## src/rtl/mips_isa_pkg.sv

```systemverilog
// Shared MIPS ISA table: operation enum, opcode/funct codes, field positions.
// Used by both the instruction encoder and the control decoder so the two agree.
// Pure declarations and combinational helpers; no state.
package mips_isa_pkg;

   // Operation index carried on the encoder input; values >= NUM_OPS are illegal.
   typedef enum logic [4:0] {
      OP_ADDU, OP_SUBU, OP_SLT, OP_SLL, OP_SRA, OP_JR,
      OP_ORI, OP_LUI, OP_LW, OP_SW, OP_BEQ, OP_LH, OP_LHU,
      OP_LB, OP_LBU, OP_SH, OP_SB, OP_JAL, OP_SLTIU
   } op_e;

   localparam int NUM_OPS = 19;

   // Primary opcodes
   localparam logic [5:0] OPC_RTYPE = 6'b000000;
   localparam logic [5:0] OPC_ORI   = 6'b001101;
   localparam logic [5:0] OPC_LUI   = 6'b001111;
   localparam logic [5:0] OPC_LW    = 6'b100011;
   localparam logic [5:0] OPC_SW    = 6'b101011;
   localparam logic [5:0] OPC_BEQ   = 6'b000100;
   localparam logic [5:0] OPC_LH    = 6'b100001;
   localparam logic [5:0] OPC_LHU   = 6'b100101;
   localparam logic [5:0] OPC_LB    = 6'b100000;
   localparam logic [5:0] OPC_LBU   = 6'b100100;
   localparam logic [5:0] OPC_SH    = 6'b101001;
   localparam logic [5:0] OPC_SB    = 6'b101000;
   localparam logic [5:0] OPC_SLTIU = 6'b001011;
   localparam logic [5:0] OPC_JAL   = 6'b000011;

   // R-type function codes
   localparam logic [5:0] FN_ADDU = 6'b100001;
   localparam logic [5:0] FN_SUBU = 6'b100011;
   localparam logic [5:0] FN_SLT  = 6'b101010;
   localparam logic [5:0] FN_JR   = 6'b001000;
   localparam logic [5:0] FN_SLL  = 6'b000000;
   localparam logic [5:0] FN_SRA  = 6'b000011;

   // Field LSB positions within the 32-bit word
   localparam int OPC_LSB = 26;
   localparam int RS_LSB  = 21;
   localparam int RT_LSB  = 16;
   localparam int RD_LSB  = 11;
   localparam int SH_LSB  = 6;

   function automatic logic [31:0] r_word(input logic [4:0] rs, input logic [4:0] rt,
                                          input logic [4:0] rd, input logic [4:0] sh,
                                          input logic [5:0] fn);
      return (32'(OPC_RTYPE) << OPC_LSB) | (32'(rs) << RS_LSB) | (32'(rt) << RT_LSB) |
             (32'(rd) << RD_LSB) | (32'(sh) << SH_LSB) | 32'(fn);
   endfunction

   function automatic logic [31:0] i_word(input logic [5:0] opc, input logic [4:0] rs,
                                          input logic [4:0] rt, input logic [15:0] imm16);
      return (32'(opc) << OPC_LSB) | (32'(rs) << RS_LSB) | (32'(rt) << RT_LSB) | 32'(imm16);
   endfunction

   function automatic logic [31:0] j_word(input logic [5:0] opc, input logic [25:0] tgt);
      return (32'(opc) << OPC_LSB) | 32'(tgt);
   endfunction

endpackage

```

## src/rtl/instr_encoder_if.sv

```systemverilog
// Field-bundle input channel and encoded-word output channel, valid/ready each.
// No logic; latency defined by the endpoints.
// Backpressure: in_ready from the encoder, out_ready from the memory port.
interface instr_encoder_if;
   logic        in_valid;
   logic        in_ready;
   logic [4:0]  in_op;
   logic [4:0]  in_rs;
   logic [4:0]  in_rt;
   logic [4:0]  in_rd;
   logic [4:0]  in_shamt;
   logic [25:0] in_imm;
   logic        out_valid;
   logic        out_ready;
   logic [31:0] out_instr;
   logic [31:0] out_addr;

   // Program generator side
   modport master (
      output in_valid, in_op, in_rs, in_rt, in_rd, in_shamt, in_imm, out_ready,
      input  in_ready, out_valid, out_instr, out_addr
   );

   // Encoder side
   modport slave (
      input  in_valid, in_op, in_rs, in_rt, in_rd, in_shamt, in_imm, out_ready,
      output in_ready, out_valid, out_instr, out_addr
   );
endinterface

```

## src/rtl/instr_pack.sv

```systemverilog
// Maps an operation index plus register/immediate fields to a 32-bit MIPS word.
// Purely combinational, zero latency.
// No handshake; unused fields are zeroed, out-of-range ops give word 0 and illegal=1.
module instr_pack
   import mips_isa_pkg::*;
(
   input  logic [4:0]  op,
   input  logic [4:0]  rs,
   input  logic [4:0]  rt,
   input  logic [4:0]  rd,
   input  logic [4:0]  shamt,
   input  logic [25:0] imm,
   output logic [31:0] instr,
   output logic        illegal
);

   logic [15:0] imm16;
   assign imm16 = imm[15:0];

   // Select the format for each operation and keep only the fields it uses
   always_comb begin
      instr   = '0;
      illegal = (op >= 5'(NUM_OPS));
      case (op)
         OP_ADDU:  instr = r_word(rs, rt, rd, 5'd0, FN_ADDU);
         OP_SUBU:  instr = r_word(rs, rt, rd, 5'd0, FN_SUBU);
         OP_SLT:   instr = r_word(rs, rt, rd, 5'd0, FN_SLT);
         OP_SLL:   instr = r_word(5'd0, rt, rd, shamt, FN_SLL);
         OP_SRA:   instr = r_word(5'd0, rt, rd, shamt, FN_SRA);
         OP_JR:    instr = r_word(rs, 5'd0, 5'd0, 5'd0, FN_JR);
         OP_ORI:   instr = i_word(OPC_ORI, rs, rt, imm16);
         OP_LUI:   instr = i_word(OPC_LUI, 5'd0, rt, imm16);
         OP_LW:    instr = i_word(OPC_LW, rs, rt, imm16);
         OP_SW:    instr = i_word(OPC_SW, rs, rt, imm16);
         OP_BEQ:   instr = i_word(OPC_BEQ, rs, rt, imm16);
         OP_LH:    instr = i_word(OPC_LH, rs, rt, imm16);
         OP_LHU:   instr = i_word(OPC_LHU, rs, rt, imm16);
         OP_LB:    instr = i_word(OPC_LB, rs, rt, imm16);
         OP_LBU:   instr = i_word(OPC_LBU, rs, rt, imm16);
         OP_SH:    instr = i_word(OPC_SH, rs, rt, imm16);
         OP_SB:    instr = i_word(OPC_SB, rs, rt, imm16);
         OP_SLTIU: instr = i_word(OPC_SLTIU, rs, rt, imm16);
         OP_JAL:   instr = j_word(OPC_JAL, imm);
         default:  instr = '0;
      endcase
   end

endmodule

```

## src/rtl/instr_encoder.sv

```systemverilog
// Streaming encoder: field bundles in, packed words plus byte address out.
// Latency 1: a word accepted at edge N is on out_* after N, consumable at N+1.
// Backpressure: in_ready = !full & (!out_valid | out_ready); one word/cycle when drained.
module instr_encoder
   import mips_isa_pkg::*;
#(
   parameter int          IM_AW     = 10,
   parameter logic [31:0] BASE_ADDR = 32'h0000_3000
)
(
   input  logic          clk,
   input  logic          reset,
   input  logic          flush,
   instr_encoder_if.slave bus,
   output logic          full,
   output logic          err_illegal
);

   typedef enum logic {OUT_EMPTY, OUT_HOLD} out_state_e;

   out_state_e     state_q, state_d;
   logic [31:0]    instr_q, instr_d;
   logic [31:0]    addr_q, addr_d;
   logic [IM_AW:0] cnt_q, cnt_d;
   logic           err_q, err_d;

   logic [31:0]    pack_instr;
   logic           pack_illegal;
   logic           accept;
   logic [31:0]    slot_addr;

   instr_pack u_pack (
      .op      (bus.in_op),
      .rs      (bus.in_rs),
      .rt      (bus.in_rt),
      .rd      (bus.in_rd),
      .shamt   (bus.in_shamt),
      .imm     (bus.in_imm),
      .instr   (pack_instr),
      .illegal (pack_illegal)
   );

   // The counter MSB is the full flag: it only sets once all 2^IM_AW slots are used
   assign full          = cnt_q[IM_AW];
   assign bus.in_ready  = !full && (state_q == OUT_EMPTY || bus.out_ready);
   assign accept        = bus.in_valid && bus.in_ready;
   assign slot_addr     = BASE_ADDR + (32'(cnt_q[IM_AW-1:0]) << 2);

   assign bus.out_valid = (state_q == OUT_HOLD);
   assign bus.out_instr = instr_q;
   assign bus.out_addr  = addr_q;
   assign err_illegal   = err_q;

   // Next-state: flush wins; otherwise load on legal accept, drain on out_ready
   always_comb begin
      state_d = state_q;
      instr_d = instr_q;
      addr_d  = addr_q;
      cnt_d   = cnt_q;
      err_d   = err_q;
      if (flush) begin
         state_d = OUT_EMPTY;
         instr_d = '0;
         addr_d  = BASE_ADDR;
         cnt_d   = '0;
      end else begin
         if (accept && !pack_illegal) begin
            state_d = OUT_HOLD;
            instr_d = pack_instr;
            addr_d  = slot_addr;
            cnt_d   = cnt_q + {{IM_AW{1'b0}}, 1'b1};
         end else if (state_q == OUT_HOLD && bus.out_ready) begin
            state_d = OUT_EMPTY;
         end
         if (accept && pack_illegal) begin
            err_d = 1'b1;
         end
      end
   end

   // State register; reset drops any held word immediately
   always_ff @(posedge clk or negedge reset) begin
      if (!reset) begin
         state_q <= OUT_EMPTY;
         instr_q <= '0;
         addr_q  <= BASE_ADDR;
         cnt_q   <= '0;
         err_q   <= 1'b0;
      end else begin
         state_q <= state_d;
         instr_q <= instr_d;
         addr_q  <= addr_d;
         cnt_q   <= cnt_d;
         err_q   <= err_d;
      end
   end

endmodule

```

## src/flat_wrapper.sv

```systemverilog
// flat-port wrapper written by rule: the top's interface ports become plain ports
module instr_encoder_flat import mips_isa_pkg::*;
#(
   parameter int          IM_AW     = 10,
   parameter logic [31:0] BASE_ADDR = 32'h0000_3000
)
  (clk, reset, flush, full, err_illegal, bus_in_valid, bus_in_op, bus_in_rs, bus_in_rt, bus_in_rd, bus_in_shamt, bus_in_imm, bus_out_ready, bus_in_ready, bus_out_valid, bus_out_instr, bus_out_addr);
  instr_encoder_if bus_i ();
  input  logic clk;
  input  logic reset;
  input  logic flush;
  output logic full;
  output logic err_illegal;
  input wire logic [$bits(bus_i.in_valid)-1:0] bus_in_valid;
  input wire logic [$bits(bus_i.in_op)-1:0] bus_in_op;
  input wire logic [$bits(bus_i.in_rs)-1:0] bus_in_rs;
  input wire logic [$bits(bus_i.in_rt)-1:0] bus_in_rt;
  input wire logic [$bits(bus_i.in_rd)-1:0] bus_in_rd;
  input wire logic [$bits(bus_i.in_shamt)-1:0] bus_in_shamt;
  input wire logic [$bits(bus_i.in_imm)-1:0] bus_in_imm;
  input wire logic [$bits(bus_i.out_ready)-1:0] bus_out_ready;
  output wire logic [$bits(bus_i.in_ready)-1:0] bus_in_ready;
  output wire logic [$bits(bus_i.out_valid)-1:0] bus_out_valid;
  output wire logic [$bits(bus_i.out_instr)-1:0] bus_out_instr;
  output wire logic [$bits(bus_i.out_addr)-1:0] bus_out_addr;
  assign bus_i.in_valid = bus_in_valid;
  assign bus_i.in_op = bus_in_op;
  assign bus_i.in_rs = bus_in_rs;
  assign bus_i.in_rt = bus_in_rt;
  assign bus_i.in_rd = bus_in_rd;
  assign bus_i.in_shamt = bus_in_shamt;
  assign bus_i.in_imm = bus_in_imm;
  assign bus_i.out_ready = bus_out_ready;
  assign bus_in_ready = bus_i.in_ready;
  assign bus_out_valid = bus_i.out_valid;
  assign bus_out_instr = bus_i.out_instr;
  assign bus_out_addr = bus_i.out_addr;
  instr_encoder #(.IM_AW(IM_AW), .BASE_ADDR(BASE_ADDR)) u_core (.clk(clk), .reset(reset), .flush(flush), .bus(bus_i), .full(full), .err_illegal(err_illegal));
endmodule
```

## config.mk

```make
export PLATFORM = ihp-sg13g2
export DESIGN_NAME = instr_encoder_flat
export DESIGN_NICKNAME = d
export VERILOG_FILES = /design/src/rtl/mips_isa_pkg.sv /design/src/rtl/instr_encoder_if.sv /design/src/rtl/instr_pack.sv /design/src/rtl/instr_encoder.sv /design/src/flat_wrapper.sv
export SDC_FILE = /design/constraint.sdc
export NUM_CORES = 1
export LEC_CHECK = 0
export ABC_AREA = 1
export BUFFER_PORTS_ARGS = -buffer_cell sg13g2_buf_4
export CAP_MARGIN = 10
export CORE_MARGIN = 20
export CORE_UTILIZATION = 41
export DETAILED_ROUTE_END_ITERATION = 8
export PLACE_DENSITY = 0.66
export SKIP_LAST_GASP = 1
export SLEW_MARGIN = 20
export SYNTH_ARGS = -nofsm -noshare
export SYNTH_HDL_FRONTEND = slang
export SYNTH_SLANG_ARGS = --single-unit
```

## constraint.sdc

```tcl
create_clock -name clk -period 4 [get_ports clk]
set_input_delay 0.8 -clock clk [delete_from_list [all_inputs] [get_ports clk]]
set_output_delay 0.8 -clock clk [all_outputs]
set_load 0.02 [all_outputs]
```

==> Word-level counts from Yosys, hierarchy flattened <==
Index checks and enable logic that the tools add are counted.
{ "word_totals": {"word_cells": 77, "inputBits": 56, "out_inout_bits": 68, "register_bits": 77} }
{ "op_classes": {"n_mux": 10, "magnitude_cmp": 1, "reduce_logical": 12, "bitwise_logic": 29, "add_sub_neg": 2, "n_eq_ne": 18} }
{ "ops": {"columns": ["cell", "n"], "rows": [
  ["$pmux W32 S19", 1],
  ["$or A32 B16 Y32", 10],
  ["$or A32 B21 Y32", 8],
  ["$mux W32", 4],
  ["$or A30 B16 Y30", 2],
  ["$or A30 B21 Y30", 2],
  ["$eq A5 B4 Y1 const B", 8],
  ["$or A29 B21 Y29", 1],
  ["$or A26 B16 Y26", 1],
  ["$or A26 B21 Y26", 1],
  ["$mux W11", 2],
  ["$or A21 B11 Y21", 1],
  ["$or A21 B16 Y21", 1],
  ["$eq A5 B3 Y1 const B", 4],
  ["$add A14 B12 Y15 const A", 1],
  ["$eq A5 B5 Y1 const B", 3],
  ["$add A11 B1 Y11 const B", 1],
  ["$eq A5 B2 Y1 const B", 2],
  ["$eq A5 B1 Y1 const B", 1],
  ["$ge A5 B5 Y1 const B", 1],
  ["$logic_and A1 B1 Y1", 5],
  ["$logic_not A5 Y1", 1],
  ["$mux W1", 3],
  ["$reduce_bool A3 Y1", 1],
  ["5 further kinds", 7]
]} }

==> Depth between registers and ports, before layout <==
Gate-level depths: netlist of the first run.
{ "logic_depth": {"depth_word": 7, "ltp_mapped": 13, "ltp_nobuf": 11} }

==> Cells and area by module <==
Synthesis of the first run repeated with hierarchy kept, for this count alone.
{ "unflattened": {"hier_cells": 412, "area_unflattened_um2": 5597.4} }
{ "by_module_without_submodules": {"columns": ["mod", "area_per_inst_um2", "seq_area_each_um2", "n_inst", "cells_each"], "rows": [
  ["instr_encoder", 4363.6, 2694.4, 1, 270],
  ["instr_pack", 1233.8, 0.0, 1, 142]
]} }

==> Worst setup path before layout of the first run <==
OpenSTA, ideal clock, no wires.
{ "synth_path": {"path_type": "in2reg", "from": "input port bus_in_op[2]", "to": "register u_core.instr_q[29], in the netlist u_core.bus.out_instr[29]", "setup_slack_ps": 2145, "arrival_time_ps": 1735, "n_path_buf": 2, "t_required_ps": 3880, "path_stages": 12, "setup_ps": 120, "cell_sequence": "inv_2 > nor2_1 > nand3_1 > o21ai_1 > nor2b_2 > nand4_1 > inv_2 > nor2b_2 > buf_8 > buf_8 > nand2_2 > nand2_1"} }
{ "synth_between": {"elab_chain_cells": 4, "elab_cells_between_ends": 26, "classes_between": "order compare: 1; eq/ne: 18; mux: 3; reduce/logical: 4"} }
{ "synth_rtl": {"columns": ["item", "line", "text"], "rows": [
  ["start: declaration", "flat_wrapper.sv:15", "input wire logic [$bits(bus_i.in_op)-1:0] bus_in_op;"],
  ["$eq A5 B5 Y1, or another cell as far along", "instr_pack.sv:24", "case (op)"],
  ["$pmux W32 S19 or $logic_not A1 Y1 (tied branches)", "instr_pack.sv:24, instr_encoder.sv:67", null],
  ["$mux W32 or $logic_and A1 B1 Y1 (tied branches)", "instr_encoder.sv:67", "if (accept && !pack_illegal) begin"],
  ["$mux W32 or $reduce_bool A2 Y1 (tied branches)", null, null],
  ["end signal: assignment", "instr_encoder.sv:91", "instr_q <= instr_d;"],
  ["end: declaration", "instr_encoder.sv:22", "logic [31:0] instr_q, instr_d;"]
]} }
Parallel ways exist; a longest one is shown, timed or not. The select of a mux whose other input is x is not followed.
A chain may end at the register's enable or synchronous reset.

==> Worst setup path in the final report of the first run <==
{ "layout_path": {"from": "input port bus_in_op[4]", "to": "register u_core.instr_q[7], in the netlist u_core.bus.out_instr[7]"} }
The elaborated chain is that of the path after synthesis.

==> results.md, run 1 <==
* I/O pin count at 124
* Area contributors post-synth: sg13g2_dfrbpq_1 (46%), sg13g2_nand2_1 (18%), sg13g2_nand3_1 (10%)
* Metal4 usage in global routing at 0
* Count of cells along the worst hold path at 2
* Count of unique library cells instantiated by Yosys at 22
* Launch instance of the worst min-delay path: u_core.bus.out_addr[3]
* Post-synthesis instance area at 5800 um^2
* CTS root buf: sg13g2_buf_4
* Floorplan die width at 159 um
* Antenna Violating Nets Remaining at 0
* Hold buffer count at cts at 0
* Min-delay worst type: register to register
* Final count of pins violating max slew at 0
* Diodes inserted at 0
* Area of the multi-input gates at 2470 um^2
* Fraction of final layout cells with drive strength greater than 1 at 0.241
* Dominant cell type by area after synthesis: sg13g2_dfrbpq_1
* Post-cts resize count at 0
* All-Layer GR Usage at 0.0726
* Launch point of the worst reg-to-reg path: u_core.bus.out_valid
* Clock network latency to the later pin of the worst-skew pair at 240 ps
* TritonCTS clock tree: done
* Leading post-synthesis cells by instance count: sg13g2_nand2_1 (142), sg13g2_nand3_1 (65), sg13g2_dfrbpq_1 (54)
* Die area at 25300 um^2
* Fin crit period at 2450 ps
* Antenna violations before repair at 0
* Routability cong. at 0.583
* Number of CTS-inserted buffers at 9
* Maximum operating frequency at 408 MHz
* Synthesized flop and latch total at 54
* Placed standard-cell area at 7190 um^2
* Post-CTS setup buffer count at 0
* Reported net switching power at 212 uW
* Worst slack on hold paths at 301 ps
* Mean routed wirelength per cell at 23.7 um
* Synthesis-to-finish area growth at 26.2%
* Worst Reg2Reg Path Length in Cells at 9
* Post-DP HPWL at 11100 um
* Area share of the largest cell type after synthesis at 0.456
* Metal3 track utilization from global routing at 0.118
* Signal arrival time at the worst endpoint at 2570 ps
* Run status: complete, no violations
* Number of sinks handled by clock tree synthesis at 54
* Sequential cell area fraction in the yosys report at 0.456
* Clock power frac at 0.177
* Ratio of total power to cell area at 151 nW/um^2
* Starting utilization of the core area at 0.432
* Detailed-route vias per instance at 5.39
* Number of well taps at 0
* Top Usage Layer GRT: Metal2
* Overall power consumption at 1.11 mW
* First-pass GRT wire length at 20800 um
* Core Footprint at 13400 um^2
* Drt initial violations at 128
* Reg2reg setup slack at 2310 ps
* # Max-Cap Violations at 0
* Pin count of the biggest net entering global routing at 9
* Combinational power share at 0.142
* Max-fanout violation count at 0
* Buffers on Ports at 100
* Die extent in y at 159 um
* Count of H-tree levels built during CTS at 3
* First-pass DRT Iterations at 4
* Fin Clk Skew at 5.30 ps
* Maximum number of buffers from clock root to sink at 2
* Share of total power consumed by net switching at 0.191
* P_leak at 423 nW
* Worst slew pin tran at 328 ps
* Required time at the endpoint of the critical path at 4120 ps
* Total wire length at 13200 um
* Setup repair after global routing missed its margin: false
* Power Internal at 896 uW
* Setup tns final at 0 ps
* Hold EP: u_core.bus.out_addr[3]
* Fin area at 7330 um^2
* Row cnt at 30
* Number of setup violations in the final report at 0
* Most frequently used flop master after synthesis: sg13g2_dfrbpq_1
* Via Count at 3001
* Max FO, Critical Path at 8
* Remaining global-route overflow at 0
* Clock transition at the registers of the reported paths at 50 ps
* FILL cells at 785
* Area used by sequential logic in the layout at 2650 um^2
* Sequential group share of total power at 0.681
* Fin crit share at 0.613
* Worst r2r dst: u_core.bus.out_instr[5]
* Peak ir drop on the vdd network at 2.65 mV
* Number of hold violations in the final report at 0
* Share of the core filled with cells at 0.545
* Number of instances in the synthesized netlist at 437
* Critical Path Sink Type: register
* Worst Path Class, Setup: primary input to register
* Most repeated cell in the gate-level netlist after synthesis: sg13g2_nand2_1
* Detailed-route DRC error count at 0
* Global-route track usage on Metal2 at 0.179
* Layout Nets at 613
* Mean instance size in the synthesized netlist at 13.3 um^2
* Startpoint class of the critical path: primary input
* Worst slew margin relative to its limit at 0.869
* Via count of the first global-routing pass at 3132
* Number of warnings reported in the yosys synthesis log at 1
-- per-layer routing --
| layer | routed length (um) | share of wire |
|---|---|---|
| Metal4 | 220 | 0.017 |
| Metal3 | 6280 | 0.48 |
| Metal2 | 6690 | 0.51 |
| Metal5 | 4 | 0.00030 |
-- power by group through the flow --
stage	Sequential [mW]	Clock (mW)	Combinational (mW)
after floorplan	0.773	0	0.0877
after global placement	0.766	0	0.154
after detailed placement	0.766	0	0.156
after CTS	0.755	0.203	0.157
after global routing	0.755	0.224	0.174
final	0.755	0.196	0.157
-- how the worst max path moves through the flow --
| stage | from | to | slack [ps] | cells after the start |
|---|---|---|---|---|
| finish | bus_in_op[4] | u_core.bus.out_instr[7] | 1550 | 12 |
| global route | bus_in_op[1] | u_core.bus.out_instr[5] | 1390 | 14 |
| CTS | bus_in_op[4] | u_core.cnt_q[7] | 1580 | 12 |
| detailed placement | bus_in_op[4] | u_core.bus.out_instr[7] | 1340 | 12 |
| global placement | bus_in_op[1] | u_core.bus.out_instr[5] | 1370 | 14 |
| floorplan | bus_in_op[2] | u_core.bus.out_instr[29] | 2150 | 12 |
-- cell type report --
class,count,share of cell area
repair buffers,130,0.228
flip-flops and latches,54,0.361
tie cells,23,0.0228
clock inverters,2,0.00149
clock buffers,9,0.0178
multi-input cells,298,0.338
inverters,41,0.0315
-- stage by stage --
stage	instances	worst slack [ps]
floorplan	458	2150
global placement	546	1370
detailed placement	546	1340
CTS	557	1580
global route	557	1390
finish	557	1550
-- worst max-delay path: stages --
cell and delay, ps:
sg13g2_buf_4 90, sg13g2_inv_2 40, sg13g2_nand3_1 90, sg13g2_o21ai_1 130, sg13g2_nor2b_2 170, sg13g2_nand4_1 340
sg13g2_nand2_2 160, sg13g2_buf_1 190, sg13g2_buf_1 200, sg13g2_buf_1 200, sg13g2_nand3_1 110, sg13g2_nand2_1 40
-- sequential cells by signal, indices dropped and copies added, names as in the netlist --
signal                flops
u_core.bus.out_addr      10
u_core.bus.out_instr     31
u_core.bus.out_valid      1
u_core.cnt_q             11
u_core.err_illegal        1
-- cells in the final DEF, fill, tap and decap left out, types with 3 or more instances in the layout --
cell / count
sg13g2_o21ai_1: 23
sg13g2_buf_4: 109
sg13g2_nor2b_2: 3
sg13g2_dfrbpq_1: 54
sg13g2_nor2_2: 6
sg13g2_buf_1: 30
sg13g2_a21oi_1: 9
sg13g2_nor3_1: 10
sg13g2_inv_1: 39
sg13g2_nand3_1: 65
sg13g2_tielo: 21
sg13g2_inv_2: 4
sg13g2_nand4_1: 5
sg13g2_nand2_1: 142
sg13g2_nor2_1: 16
sg13g2_nand2_2: 12
sg13g2_nand2b_1: 3
-- cells by family (layout without fill, tap and decap cells) --
kind of cell	Yosys count	count (layout)	synth area share
AND/OR/NAND/NOR	265	265	0.374
buffers and inverters	83	182	0.116
flip-flops	54	54	0.456
AO/OA/AOI/OAI	33	33	0.0522
other	2	23	0.00250
No activity file was read; power rests on OpenSTA's default activity.
==> run 2: changes to the inputs <==
- PLACE_DENSITY: 0.66 -> 0.69
- clock period: 4 -> 2 ns (I/O delays scaled with it)
==> results.md, run 2 (synthesized netlist as in run 1, its figures left out) <==
* Cell type group with the largest total delay on the critical path: simple AND/OR/NAND/NOR gates
* Setup tns final at 0 ps (unchanged)
* CP max stage cell: sg13g2_nand4_1
* Core Footprint at 13400 um^2 (unchanged)
* CP max stage delay at 340 ps (about the same)
* Detailed-route vias per instance at 5.47 (+1.6%)
* Via Count at 3076 (+2.5%)
* Flip-flop count of the largest register, all copies and words added at 31 (unchanged)
* Final count of pins violating max slew at 0 (unchanged)
* Die extent in y at 159 um (unchanged)
* Number of CTS-inserted buffers at 9 (unchanged)
* # Max-Cap Violations at 0 (unchanged)
* Area used by sequential logic in the layout at 2650 um^2 (unchanged)
* Floorplan die width at 159 um (unchanged)
* Max FO, Critical Path at 8 (unchanged)
* Total wire length at 13100 um (-0.72%)
* Number of setup violations in the final report at 0 (unchanged)
* Routability cong. at 0.586 (+0.51%)
* Most frequent cells in the layout: sg13g2_nand2_1 (142), sg13g2_buf_4 (110), sg13g2_nand3_1 (65)
* Max-fanout violation count at 0 (unchanged)
* CTS root buf: sg13g2_buf_4
* Synthesis-to-finish area growth at 27.4%
* Post-DP HPWL at 11000 um (-1.0%)
* Startpoint class of the critical path: primary input
* Ratio of total power to cell area at 301 nW/um^2 (+99%)
* Clock transition at the registers of the reported paths at 50 ps (about the same)
* Drt initial violations at 135 (+5.5%)
* Metal4 usage in global routing at 0 (unchanged)
* Post-cts resize count at 0 (unchanged)
* Overall power consumption at 2.23 mW (+100%)
* Leading cell type in the layout, fill and taps excluded: sg13g2_nand2_1
* Die area at 25300 um^2 (unchanged)
* Via count of the first global-routing pass at 3235 (+3.3%)
* Fin crit share at 0.862
* Top Usage Layer GRT: Metal2
* Starting utilization of the core area at 0.432 (unchanged)
* Setup repair after global routing missed its margin: false
* Crit path cell chain: buf_4 -> inv_2 -> nand3_1 -> o21ai_1 -> nor2b_2 -> nand4_1 -> nand2_2 -> buf_8 -> buf_1 -> nand3_1 -> nand2_1
* Row cnt at 30 (unchanged)
* Buffers on Ports at 100 (unchanged)
* Fin Clk Skew at 5.52 ps (+0.223 ps)
* Number of hold violations in the final report at 0 (unchanged)
* Required time at the endpoint of the critical path at 2120 ps (-2000 ps)
* Signal arrival time at the worst endpoint at 1840 ps (-730 ps)
* Maximum operating frequency at 580 MHz
* Maximum number of buffers from clock root to sink at 2 (unchanged)
* Global-route track usage on Metal2 at 0.177 (-0.00178)
* Worst slew margin relative to its limit at 0.871 (+0.00165)
* Count of H-tree levels built during CTS at 3 (unchanged)
* Hold buffer count at cts at 0 (unchanged)
* Metal3 track utilization from global routing at 0.116 (-0.00176)
* Fraction of final layout cells with drive strength greater than 1 at 0.247 (+0.00676)
* Share of the core filled with cells at 0.550 (+0.00486)
* Pin count of the biggest net entering global routing at 9 (unchanged)
* Peak ir drop on the vdd network at 5.51 mV (+110%)
* Detailed-route DRC error count at 0 (unchanged)
* Mean routed wirelength per cell at 23.3 um (-1.6%)
* Clock network latency to the later pin of the worst-skew pair at 240 ps (about the same)
* Min-delay worst type: register to register
* Critical Path Sink Type: register
* FILL cells at 773 (-1.5%)
* P_leak at 420 nW (-0.66%)
* Layout Nets at 618 (+0.82%)
* Number of sinks handled by clock tree synthesis at 54 (unchanged)
* Run status: complete, no violations
* Number of well taps at 0 (unchanged)
* All-Layer GR Usage at 0.0717 (-0.000889)
* Area of the multi-input gates at 2470 um^2 (unchanged)
* Fin crit period at 1720 ps
* First-pass DRT Iterations at 4 (unchanged)
* Worst Path Class, Setup: primary input to register
* Post-CTS setup buffer count at 0 (unchanged)
* Count of buffer and inverter cells on the critical path at 4 (-1)
* I/O pin count at 124 (unchanged)
* Antenna Violating Nets Remaining at 0 (unchanged)
* First-pass GRT wire length at 20900 um (+0.62%)
* Remaining global-route overflow at 0 (unchanged)
* Worst slew pin tran at 324 ps (-4.13 ps)
* Antenna violations before repair at 0 (unchanged)
* Most used cell, CP: sg13g2_nand3_1
* TritonCTS clock tree: done
* Diodes inserted at 0 (unchanged)
[run 2: changes by cell type in the layout (fill, tap and decap cells not counted), sizes merged]
cell,delta
buf,+5
[run 2: path summary, 6_finish.rpt]
| check | from | end | slack, ps | cells after the start |
|---|---|---|---|---|
| max in group asynchronous | reset | u_core.cnt_q[3] | 1100 | 3 |
| setup reg to reg | u_core.bus.out_valid | u_core.bus.out_instr[24] | 670 | 8 |
| min in group asynchronous | reset | u_core.bus.out_instr[11] | 380 | 1 |
| hold reg to reg | u_core.bus.out_instr[27] | u_core.bus.out_instr[27] | 300 | 2 |
| hold / removal | u_core.bus.out_instr[27] | u_core.bus.out_instr[27] | 300 | 2 |
| setup / recovery | bus_in_op[4] | u_core.cnt_q[8] | 280 | 11 |
[run 2: layout make-up]
cell class / count / area share
clock buffers: 9 / 0.0177
clock inverters: 2 / 0.00147
inverters: 41 / 0.0312
flip-flops and latches: 54 / 0.358
tie cells: 23 / 0.0226
repair buffers: 135 / 0.235
multi-input cells: 298 / 0.335
[run 2: power by group]
part	internal, mW	switching (mW)	total (mW)
combinational	0.135	0.188	0.322
clock	0.169	0.224	0.393
sequential	1.50	0.0152	1.51
total	1.80	0.426	2.23
[run 2: metrics by stage]
step	instance area (um^2)	worst slack, ps	hold slack (ps)	instances
after floorplan	5960	545	292	458
after global placement	7250	154	285	551
after detailed placement	7250	37.5	289	551
after CTS	7390	281	290	562
after global routing	7390	185	275	562
final	7390	275	299	562
[run 2: routing by layer]
metal	vias up	routed length [um]
Metal5	-	0
Metal4	0	229
Metal3	40	6120
Metal2	1399	6750
Metal1	1637	-
[run 2: tightest hold or removal path, cell delays in order, from the launching register on]
cell	delay, ps
sg13g2_dfrbpq_1	190
sg13g2_nand3_1	50
sg13g2_nand2_1	40
==> run 3: changes to the inputs <==
- ABC_AREA: 1 -> not set
- ABC_CLOCK_PERIOD_IN_PS: not set -> 2000
- SLEW_MARGIN: 20 -> not set
==> results.md, run 3 <==
* Count of buffer and inverter cells on the critical path at 2 (-2)
* # Max-Cap Violations at 0 (unchanged)
* All-Layer GR Usage at 0.0779 (+0.00612)
* Metal3 wire length at 6420 um (+4.9%)
* Floorplan die width at 158 um (-0.86%)
* Hold buffer count at cts at 0 (unchanged)
* Number of warnings reported in the yosys synthesis log at 1 (unchanged)
* Startpoint class of the critical path: register
* Maximum number of buffers from clock root to sink at 2 (unchanged)
* Count of H-tree levels built during CTS at 3 (unchanged)
* Remaining global-route overflow at 0 (unchanged)
* Die extent in y at 158 um (-0.86%)
* Compound-gate portion of the synthesized area at 0.181 (+0.129)
* Number of CTS-inserted buffers at 9 (unchanged)
* P_leak at 415 nW (-1.3%)
* Number of hold violations in the final report at 0 (unchanged)
* Clock transition at the registers of the reported paths at 50 ps (about the same)
* Die area at 24800 um^2 (-1.7%)
* Post-DP HPWL at 11800 um (+7.4%)
* Count of unique library cells instantiated by Yosys at 34 (+55%)
* Detailed-route vias per instance at 6.12 (+12%)
* Detailed-route DRC error count at 0 (unchanged)
* Mean instance size in the synthesized netlist at 15.0 um^2 (+13%)
* Row cnt at 30 (unchanged)
* Drt initial violations at 139 (+3.0%)
* Most frequent cells in the layout: sg13g2_buf_4 (109), sg13g2_o21ai_1 (71), sg13g2_dfrbpq_1 (54)
* Antenna Violating Nets Remaining at 0 (unchanged)
* TritonCTS clock tree: done
* First-pass DRT Iterations at 4 (unchanged)
* Xor and xnor area share after synthesis at 0.00512 (+0.00512)
* Required time at the endpoint of the critical path at 2110 ps (about the same)
* Crit path cell chain: nand2b_1 -> nor3_2 -> buf_1 -> buf_1 -> nand4_1 -> o21ai_1
* Maximum operating frequency at 725 MHz (+25%)
* Via count of the first global-routing pass at 3274 (+1.2%)
* Synthesized flop and latch total at 54 (unchanged)
* Worst slack on hold paths at 302 ps (+2.87 ps)
* Layout Nets at 566 (-8.4%)
* I/O pin count at 124 (unchanged)
* Worst slew margin relative to its limit at 0.816 (-0.0543)
* Via Count at 3122 (+1.5%)
* Most used cell, CP: sg13g2_buf_1
* First-pass GRT wire length at 21700 um (+3.9%)
* CP max stage cell: sg13g2_nor3_2
* Mean routed wirelength per cell at 27.4 um (+17%)
* Final count of pins violating max slew at 0 (unchanged)
* Antenna violations before repair at 0 (unchanged)
* Area contributors post-synth: sg13g2_dfrbpq_1 (47%), sg13g2_o21ai_1 (11%), sg13g2_nand3_1 (5.8%)
* Sequential cell area fraction in the yosys report at 0.466 (+0.0107)
* Fin Clk Skew at 2.59 ps (-2.93 ps)
* Post-synthesis instance area at 5670 um^2 (-2.3%)
* Critical Path Sink Type: register
* Clock network latency to the later pin of the worst-skew pair at 240 ps (about the same)
* Max-fanout violation count at 0 (unchanged)
* CP max stage delay at 240 ps (-100 ps)
* Area share of the largest cell type after synthesis at 0.466 (+0.0107)
* Number of sinks handled by clock tree synthesis at 54 (unchanged)
* Cell type group with the largest total delay on the critical path: simple AND/OR/NAND/NOR gates
* Worst slew pin tran at 460 ps (+136 ps)
* Run status: complete, no violations
* Most frequently used flop master after synthesis: sg13g2_dfrbpq_1
* Overall power consumption at 2.29 mW (+2.7%)
* Setup tns final at 0 ps (unchanged)
* Area of the multi-input gates at 2520 um^2 (+2.1%)
* Number of instances in the synthesized netlist at 377 (-14%)
* Ratio of total power to cell area at 309 nW/um^2 (+2.5%)
* Leading post-synthesis cells by instance count: sg13g2_o21ai_1 (71), sg13g2_dfrbpq_1 (54), sg13g2_buf_1 (39)
* Diodes inserted at 0 (unchanged)
* Post-CTS setup buffer count at 0 (unchanged)
* Setup repair after global routing missed its margin: false
* Pin count of the biggest net entering global routing at 9 (unchanged)
* Most repeated cell in the gate-level netlist after synthesis: sg13g2_o21ai_1
* Number of setup violations in the final report at 0 (unchanged)
* Starting utilization of the core area at 0.427 (-0.00466)
* Mux contribution to synthesized area at 0.0192 (+0.0192)
* Min-delay worst type: register to register
* Max FO, Critical Path at 8 (unchanged)
* Leading cell type in the layout, fill and taps excluded: sg13g2_buf_4
* Simple-gate portion of the synthesized area at 0.240 (-0.134)
* Core Footprint at 13300 um^2 (-1.2%)
* Routed length on Metal4 at 294 um (+28%)
* Total wire length at 14000 um (+6.6%)
* Synthesis-to-finish area growth at 30.5%
* Signal arrival time at the worst endpoint at 1480 ps (-360 ps)
* Metal2 wire length at 7250 um (+7.4%)
* Area used by sequential logic in the layout at 2650 um^2 (unchanged)
* Routability cong. at 0.530 (-9.6%)
* Fin crit share at 0.690 (-0.173)
* Post-cts resize count at 0 (unchanged)
* Worst Path Class, Setup: register to register
* FILL cells at 744 (-3.8%)
* Number of well taps at 0 (unchanged)
* Dominant cell type by area after synthesis: sg13g2_dfrbpq_1
* Peak ir drop on the vdd network at 4.42 mV (-20%)
* Largest family of logic cells by synthesized area: simple AND/OR/NAND/NOR gates
* Flip-flop count of the largest register, all copies and words added at 31 (unchanged)
* Fraction of final layout cells with drive strength greater than 1 at 0.233 (-0.0140)
* CTS root buf: sg13g2_buf_4
* Buffers on Ports at 100 (unchanged)
* Fin crit period at 1380 ps (-346 ps)
run 3: kinds of logic after synthesis:
kind of cell | after synthesis
DFF | 54
xor gates and xnor gates | 2
AOI/OAI and AO/OA | 105
muxes | 6
and+or+nand+nor | 142
buffers and inverters | 66
other | 2
run 3: where the power goes:
| part | switching, mW | internal, mW | total, mW |
|---|---|---|---|
| Combinational | 0.196 | 0.153 | 0.348 |
| Clock | 0.223 | 0.169 | 0.392 |
| Sequential | 0.0231 | 1.52 | 1.55 |
run 3: worst reg2reg max path: cells and delay by family (launching register included):
family / cells / stage delay [ps]
AO/OA/AOI/OAI: 1 / 60
buffers and inverters: 2 / 400
flip-flops: 1 / 220
AND/OR/NAND/NOR: 3 / 570
run 3: layout make-up:
cell class	count	share of cell area
Clock buffer	9	0.0176
Clock inverter	2	0.00147
Inverter	18	0.0132
Multi-Input combinational cell	255	0.341
Sequential cell	54	0.357
Tie cell	23	0.0225
Timing Repair Buffer	149	0.247
run 3: worst paths after layout:
path,from,end,slack (ps),cells past startpoint
setup / recovery,u_core.cnt_q[10],u_core.bus.out_instr[2],620,6
hold / removal,u_core.bus.out_instr[26],u_core.bus.out_instr[26],300,2
setup reg to reg,u_core.cnt_q[10],u_core.bus.out_instr[2],620,6
hold reg to reg,u_core.bus.out_instr[26],u_core.bus.out_instr[26],300,2
max in group asynchronous,reset,u_core.bus.out_instr[22],1110,3
min in group asynchronous,reset,u_core.bus.out_instr[4],360,1
run 3: metrics by stage:
| step | worst slack, ps | cells | utilization | area [um^2] |
|---|---|---|---|---|
| final | 621 | 510 | 0.557 | 7400 |
| after floorplan | 717 | 398 | - | 5820 |
| after global placement | 413 | 499 | 0.547 | 7260 |
| after CTS | 622 | 510 | 0.557 | 7400 |
| after detailed placement | 406 | 499 | 0.547 | 7260 |
| after global routing | 487 | 510 | 0.557 | 7400 |
run 3: layer usage:
layer / share of wire / vias to the layer above / track usage
Metal4: 0.021 / 0 / 0.000934
Metal5: 0 / - / 0
Metal2: 0.52 / 1442 / 0.193
Metal3: 0.46 / 75 / 0.125
Metal1: - / 1605 / -
